## src/rtl/bcd2b_pkg.sv

```systemverilog
// Shared types and helpers for the multi-digit BCD-to-binary sequencer.
package bcd2b_pkg;

    typedef enum logic [1:0] {
        IDLE,
        CONV,
        DONE
    } state_t;

    localparam int BCD_DIGIT_W   = 4;
    localparam int BCD_MAX_DIGIT = 9;

    // Wide enough for 8 digits (10^8 < 2^27); callers cast to their own width.
    localparam int ACC_MAX_W = 32;

    function automatic logic [ACC_MAX_W-1:0] mul10(input logic [ACC_MAX_W-1:0] acc);
        return (acc << 3) + (acc << 1);
    endfunction

endpackage

```

## src/rtl/bcd2b.sv

```systemverilog
// Single-digit BCD decoder: passes a decimal nibble through, flags anything above 9.
module bcd2b
    import bcd2b_pkg::*;
(
    input  logic [3:0] bcd,
    output logic [3:0] bin,
    output logic       invalid
);

    always_comb begin
        invalid = (bcd > 4'(BCD_MAX_DIGIT));
        bin     = invalid ? '0 : bcd;
    end

endmodule

```

## src/rtl/bcd2b_ctrl.sv

```systemverilog
// Converts a packed multi-digit BCD word to binary, one digit per clock, MSD first,
// using a single bcd2b decoder and a shift-add accumulator.
module bcd2b_ctrl
    import bcd2b_pkg::*;
#(
    parameter int DIGITS = 4,
    parameter int OUT_W  = 14
) (
    input  logic                          clk,
    input  logic                          rst,
    input  logic                          in_valid,
    output logic                          in_ready,
    input  logic [BCD_DIGIT_W*DIGITS-1:0] in_bcd,
    output logic                          out_valid,
    input  logic                          out_ready,
    output logic [OUT_W-1:0]              out_bin,
    output logic                          out_invalid,
    output logic                          busy
);

    localparam int BCD_W = BCD_DIGIT_W * DIGITS;
    localparam int CNT_W = (DIGITS > 1) ? $clog2(DIGITS) : 1;
    localparam logic [CNT_W-1:0] LAST_CNT = CNT_W'(DIGITS - 1);

    state_t            state, state_next;
    logic [BCD_W-1:0]  shreg;
    logic [OUT_W-1:0]  acc, acc_next;
    logic [CNT_W-1:0]  cnt;
    logic              inv, inv_next;
    logic [3:0]        dig_bin, digit;
    logic              dig_invalid;
    logic              last_digit;

    bcd2b u_digit (
        .bcd     (shreg[BCD_W-1 -: BCD_DIGIT_W]),
        .bin     (dig_bin),
        .invalid (dig_invalid)
    );

    always_comb begin
        digit      = dig_invalid ? '0 : dig_bin;
        acc_next   = OUT_W'(mul10(ACC_MAX_W'(acc))) + OUT_W'(digit);
        inv_next   = inv | dig_invalid;
        last_digit = (cnt == LAST_CNT);
    end

    always_ff @(posedge clk) begin
        if (rst) state <= IDLE;
        else     state <= state_next;
    end

    always_comb begin
        state_next = state;
        in_ready   = 1'b0;
        out_valid  = 1'b0;
        busy       = 1'b0;
        case (state)
            IDLE: begin
                in_ready = 1'b1;
                if (in_valid) state_next = CONV;
            end
            CONV: begin
                busy = 1'b1;
                if (last_digit) state_next = DONE;
            end
            DONE: begin
                busy      = 1'b1;
                out_valid = 1'b1;
                if (out_ready) state_next = IDLE;
            end
            default: state_next = IDLE;
        endcase
    end

    always_ff @(posedge clk) begin
        if (rst) begin
            shreg       <= '0;
            acc         <= '0;
            cnt         <= '0;
            inv         <= 1'b0;
            out_bin     <= '0;
            out_invalid <= 1'b0;
        end else begin
            case (state)
                IDLE: begin
                    if (in_valid) begin
                        shreg <= in_bcd;
                        acc   <= '0;
                        cnt   <= '0;
                        inv   <= 1'b0;
                    end
                end
                CONV: begin
                    acc   <= acc_next;
                    inv   <= inv_next;
                    shreg <= shreg << BCD_DIGIT_W;
                    cnt   <= cnt + 1'b1;
                    // Result is taken from the next-state values so the final digit is included.
                    if (last_digit) begin
                        out_bin     <= inv_next ? '0 : acc_next;
                        out_invalid <= inv_next;
                    end
                end
                default: ;
            endcase
        end
    end

endmodule

```

## config.mk

```make
export PLATFORM = ihp-sg13g2
export DESIGN_NAME = bcd2b_ctrl
export DESIGN_NICKNAME = d
export VERILOG_FILES = /design/src/rtl/bcd2b_pkg.sv /design/src/rtl/bcd2b.sv /design/src/rtl/bcd2b_ctrl.sv
export SDC_FILE = /design/constraint.sdc
export NUM_CORES = 1
export LEC_CHECK = 0
export BUFFER_PORTS_ARGS = -buffer_cell sg13g2_buf_2
export CAP_MARGIN = 25
export CORE_ASPECT_RATIO = 0.7
export CORE_MARGIN = 20
export CORE_UTILIZATION = 30
export CTS_CLUSTER_SIZE = 4
export DETAILED_ROUTE_END_ITERATION = 10
export GPL_TIMING_DRIVEN = 1
export SLEW_MARGIN = 20
export SYNTH_ARGS = -nofsm -noshare
export SYNTH_HDL_FRONTEND = slang
export SYNTH_SLANG_ARGS = --single-unit
```

## constraint.sdc

```tcl
create_clock -name clk -period 1.2 [get_ports clk]
set_input_delay 0.24 -clock clk [delete_from_list [all_inputs] [get_ports clk]]
set_output_delay 0.24 -clock clk [all_outputs]
set_load 0.005 [all_outputs]
```

# [After elaboration in Yosys (flattened, before gate mapping)]
# Index checks and enable logic that the tools add are counted.
[word_totals] reg_bits=49 input_bits=20 output_inout_bits=18 elab_cells=41
[classes] add_sub_neg=3 magnitude_cmp=1 n_eq_ne=6 muxes=17 n_bitwise=1 reduce_logical=6
[ops] operator="$pmux W16 S2" count=1
[ops] operator="$pmux W13 S2" count=1
[ops] operator="$mux W16" count=1
[ops] operator="$add A14 B14 Y14" count=1
[ops] operator="$add A14 B4 Y14" count=1
[ops] operator="$mux W14" count=1
[ops] operator="$mux W13" count=1
[ops] operator="$mux W2" count=4
[ops] operator="$ne A2 B2 Y1 const B" count=3
[ops] operator="$pmux W2 S3" count=1
[ops] operator="$eq A2 B2 Y1 const B" count=2
[ops] operator="$gt A4 B4 Y1 const B" count=1
[ops] operator="$mux W1" count=4
[ops] operator="$mux W4" count=1
[ops] operator="$pmux W2 S2" count=1
[ops] operator="$reduce_and A2 Y1" count=2
[ops] operator="$reduce_and A3 Y1" count=1
[ops] operator="$add A2 B1 Y2 const B" count=1
[ops] operator="$eq A2 B1 Y1 const B" count=1
[ops] operator="$logic_not A2 Y1" count=1
[ops] operator="$pmux W1 S2" count=1
[ops] operator="$reduce_bool A2 Y1" count=1
[ops] operator="$reduce_or A2 Y1" count=1
[ops] operator="$or A1 B1 Y1" count=1

# [Depth between registers and ports, before layout]
[logic_depth] word_depth=4 depth_mapped=11 ltp_nobuf=8

# [Cells and area by module]
# Synthesis repeated with hierarchy kept, for this count alone.
[unflattened] hier_cells=505 area_unflattened_um2=6701.6
[by_module_without_submodules] module="bcd2b_ctrl" instances=1 cells_per_inst=498 area_per_inst_um2=6643.5 seq_area_each_um2=2400.5
[by_module_without_submodules] module="bcd2b" instances=1 cells_per_inst=7 area_per_inst_um2=58.1 seq_area_each_um2=0.0

# [Worst setup path before layout]
# Ideal clock, no wire load.
[synth_timing] path_type="reg-to-reg" from="register shreg[14]" to="register out_bin[12]" setup_ns=0.138 arrival_ns=1.182 required_time_ns=1.062 path_slack_ns=-0.120 stages_incl_launch_ff=11 path_buffers=2 period_less_slack_ns=1.320 cell_sequence="dfrbpq_1 > buf_8 > and2_1 > mux2_2 > a22oi_1 > buf_4 > a21oi_2 > o21ai_1 > nand2_2 > mux2_1 > a221oi_1"
[synth_between] elab_chain_len=4 word_cells_on_any_way=5 cone_classes="add/sub (1); order compare (1); mux (2); bitwise (1)"
[synth_rtl] item="start, declared" line="bcd2b_ctrl.sv:26" source="logic [BCD_W-1:0] shreg;"
[synth_rtl] item="start signal, assigned" line="bcd2b_ctrl.sv:87" source="shreg <= in_bcd;"
[synth_rtl] item="start signal, assigned" line="bcd2b_ctrl.sv:96" source="shreg <= shreg << BCD_DIGIT_W;"
[synth_rtl] item="$gt A4 B4 Y1" line="bcd2b.sv:11" source="invalid = (bcd > 4'(BCD_MAX_DIGIT));"
[synth_rtl] item="$mux W4" line="bcd2b_ctrl.sv:41" source="digit = dig_invalid ? '0 : dig_bin;"
[synth_rtl] item="$add A14 B4 Y14" line="bcd2b_ctrl.sv:42" source="acc_next = OUT_W'(mul10(ACC_MAX_W'(acc))) + OUT_W'(digit);"
[synth_rtl] item="$mux W14 (*)" line="bcd2b_ctrl.sv:100" source="out_bin <= inv_next ? '0 : acc_next;"
[synth_rtl] item="end signal, assigned" line="bcd2b_ctrl.sv:100"
[synth_rtl] item="end, declared" line="bcd2b_ctrl.sv:16" source="output logic [OUT_W-1:0] out_bin,"
# Every way passes the cells marked *; elsewhere a longest branch is shown, timed or not.
# A chain may end at the register's enable or synchronous reset.

# [Final worst setup path]
[layout_timing] from="register shreg[15]" to="register acc[11]"
[layout_between] elab_chain_len=4
[layout_rtl] item="$gt A4 B4 Y1" line="bcd2b.sv:11"
[layout_rtl] item="$mux W4 (*)" line="bcd2b_ctrl.sv:41"
[layout_rtl] item="$add A14 B4 Y14 (*)" line="bcd2b_ctrl.sv:42"
[layout_rtl] item="$pmux W13 S2 (*)" line="bcd2b_ctrl.sv:84" source="case (state)"
[layout_rtl] item="end signal, assigned" line="bcd2b_ctrl.sv:94" source="acc <= acc_next;"
[layout_rtl] item="end, declared" line="bcd2b_ctrl.sv:27" source="logic [OUT_W-1:0] acc, acc_next;"
# Marks and branches as above.

==> out/metrics.yaml <==
grt_pass1_vias: 3828
grt.total_usage_pct: 5.84
cts_sinks: 49
antenna-diode-count: 0
synth_xor_area_share_pct: 5.75
worstPathMaxFanout: 3
synth_compound_area_share_pct: 21.0
synthMuxAreaShare_pct: 1.18
tns_ns: -3.91
slowest_delay_ns: 0.20
numPortBuffers: 37
power.leakage_nw: 782
power.density_nw_per_um2: 441
cts_max_path_buffers: 2
final.min_clock_period_ns: 1.51
tightest_slew_ns: 0.247
worstSetupPathType: "reg2reg"
synth_comb_area_leader: "simple AND/OR/NAND/NOR gates"
outcome: "complete, but fails checks"
yosysUniqueCellTypes: 34
combPwrFrac_pct: 8.6
rr_worst_depth: 10
numCtsBuffers: 9
die_h_um: 161
share_seq_of_total_power_pct: 63.1
design_area_um2: 8220
required_ns: 1.25
synth_seq_area_share_pct: 38.0
vias: 3825
yosys_warnings: 1
drc: 0
cp-endpoint: "acc[11]"
r2r_slack_ns: -0.31
power.switching_w: 0.000660
areaGrowthSynthToFinish_pct: 30.2
rsz0062_at_grt: "yes"
synth_area_per_cell_um2: 13.9
drv_fanout: 0
grt_antenna_before_repair: 0
drive_above_1_share_pct: 16.9
first_pass_iters: 4
die_w_um: 213
r2r_start: "shreg[15]"
synth-seq-cells: 49
core_area_um2: 20200
cp-end-kind: "flip-flop"
failed_checks: "setup timing"
synthCells: 455
tritoncts: "built"
final_nets: 695
floorplan.die_area_um2: 34400
skew_ns: 0.00478
final_common_cell: "buf_1"
swShare_pct: 18.2
synthFlopType: "dfrbpq_1"
fin_crit_sh_pct: 125
worst_setup_path_start_kind: "flip-flop"
finalWirelength_um: 15000
worstReg2RegEnd: "acc[11]"
viasPerCell: 5.63
hold_class: "in2reg"
max_freq_mhz: 664
setup_viol: 17
drv_cap: 0
final_max_slew_viol_count: 0
syn_area_um2: 6310
postPlaceCellArea_um2: 7630
place.gp.congestion: 0.534
hold_start: "rst"
initial_core_util_pct: 31.2
drt_iter0_markers: 225
n_fill_cell: 1312
crit_start: "shreg[15]"
final_core_util_pct: 40.6
dp_hpwl_um: 11800
synthSimpleGateAreaFrac_pct: 25.2
ctsHoldBuffers: 0
htreeDepth: 3
path_clk_slew_ns: 0.03
drtAntennaViolNets: 0
rows: 31
cts-root-buf: "buf_8"
ioPinCount: 38
cp_cell_sequence: "nand2b_1 > o21ai_1 > buf_1 > buf_1 > a22oi_1 > and4_2 > a221oi_1 > xnor2_1 > a22oi_1 > nor2_1"
finalHoldViolCount: 0
power_frac_clock_pct: 28.2
grt_pass1_wl_um: 23700
peakVddDrop_v: 0.00928
cp.arrival_ns: 1.56
wl_per_cell_um: 22.1
setup_slack_ns: -0.305
maxSlewHeadroom_pct: 90.2
clock_latency_ns: 0.18
grt_max_degree: 9
slowest_stage: "dfrbpq_2"
power.internal_w: 0.00297
grt_overflow_total: 0
nWellTaps: 0
final_cell_mix: "buf_1, buf_2, nor2_1, a21oi_1, tiehi"
==> area by class of cell <==
type                            count  area [um^2]  share of cell area (%)
Multi-Input combinational cell    348         3390                    41.3
Sequential cell                    49         2420                    29.4
Timing Repair Buffer              204         1720                    20.9
Tie cell                           49          356                    4.33
Clock buffer                        9          212                    2.58
Inverter                           14         83.5                    1.02
Clock inverter                      7         38.1                   0.463
==> timing repair <==
action / 4_1_cts / 5_1_grt
pin swaps: 24 / 20
resized for setup: 24 / 17
setup buffers: 14 / 14
setup endpoints to repair: 20 / 32
==> synth_stat cells, types with 6 or more instances <==
cell type | instances | area share [%]
inv_1 | 12 | 1.0
buf_1 | 21 | 2.4
nand2b_1 | 11 | 1.6
nand3b_1 | 7 | 1.4
buf_4 | 6 | 1.4
and2_1 | 7 | 1.0
a221oi_1 | 13 | 3.0
buf_2 | 10 | 1.4
or2_1 | 7 | 1.0
dfrbpq_1 | 49 | 38
nor2b_1 | 13 | 1.9
nand2_1 | 43 | 4.9
buf_8 | 6 | 2.2
xnor2_1 | 18 | 4.1
nand3_1 | 11 | 1.6
nor2_1 | 68 | 7.8
o21ai_1 | 29 | 4.2
a21oi_1 | 51 | 7.3
xor2_1 | 7 | 1.6
a22oi_1 | 32 | 5.5
==> how the worst min path moves through the flow <==
stage / endpoint / slack [ns] / cells after the start
floorplan: out_bin[10] / 0.28 / 2
global placement: out_bin[10] / 0.29 / 2
detailed placement: shreg[10] / 0.30 / 2
CTS: state[1] / 0.23 / 2
global route: state[1] / 0.25 / 2
finish: state[1] / 0.25 / 2
==> state kept, by name, summed over array words and instances, names as in the netlist <==
signal / cells
cnt: 2
state: 2
out_bin: 14
out_invalid: 1
acc: 13
inv: 1
shreg: 16
==> metrics by stage <==
stage / setup slack (ns) / hold WS [ns] / instances / total power, W
global placement: -0.257 / 0.286 / 638 / 0.00259
global route: -0.399 / 0.247 / 680 / 0.00376
finish: -0.305 / 0.246 / 680 / 0.00363
floorplan: -0.107 / 0.281 / 503 / 0.00250
detailed placement: -0.346 / 0.297 / 638 / 0.00260
CTS: -0.264 / 0.234 / 668 / 0.00363
==> worst max-delay path, delay by kind of cell, from the launching register on <==
| family | cells | cell delay, ns |
|---|---|---|
| AO/OA/AOI/OAI | 4 | 0.52 |
| XOR/XNOR | 1 | 0.17 |
| buffers and inverters | 2 | 0.17 |
| flip-flops | 1 | 0.20 |
| AND/OR/NAND/NOR | 3 | 0.32 |
==> power by group through the flow <==
stage               sequential (W)  clock (W)  combinational [W]
floorplan                  0.00230          0           0.000204
global placement           0.00231          0           0.000285
detailed placement         0.00231          0           0.000293
CTS                        0.00229    0.00104           0.000301
global route               0.00229    0.00111           0.000351
finish                     0.00229    0.00102           0.000314
==> cell families (layout without fill, tap and decap cells) <==
logic type      count (synthesis)  after routing
compound gates                130            130
xor+xnor                       25             25
buf+inv                        57            234
flops                          49             49
mux                             4              4
other cells                     1             49
simple gates                  189            189
==> metal layers <==
layer	vias to the layer above	routed length (um)	global-route usage, %
Metal1	2002	-	-
Metal2	1702	7310	13.6
Metal3	117	7080	10.1
Metal4	4	614	0
Metal5	-	16	0
No activity file was read; power rests on OpenSTA's default activity.
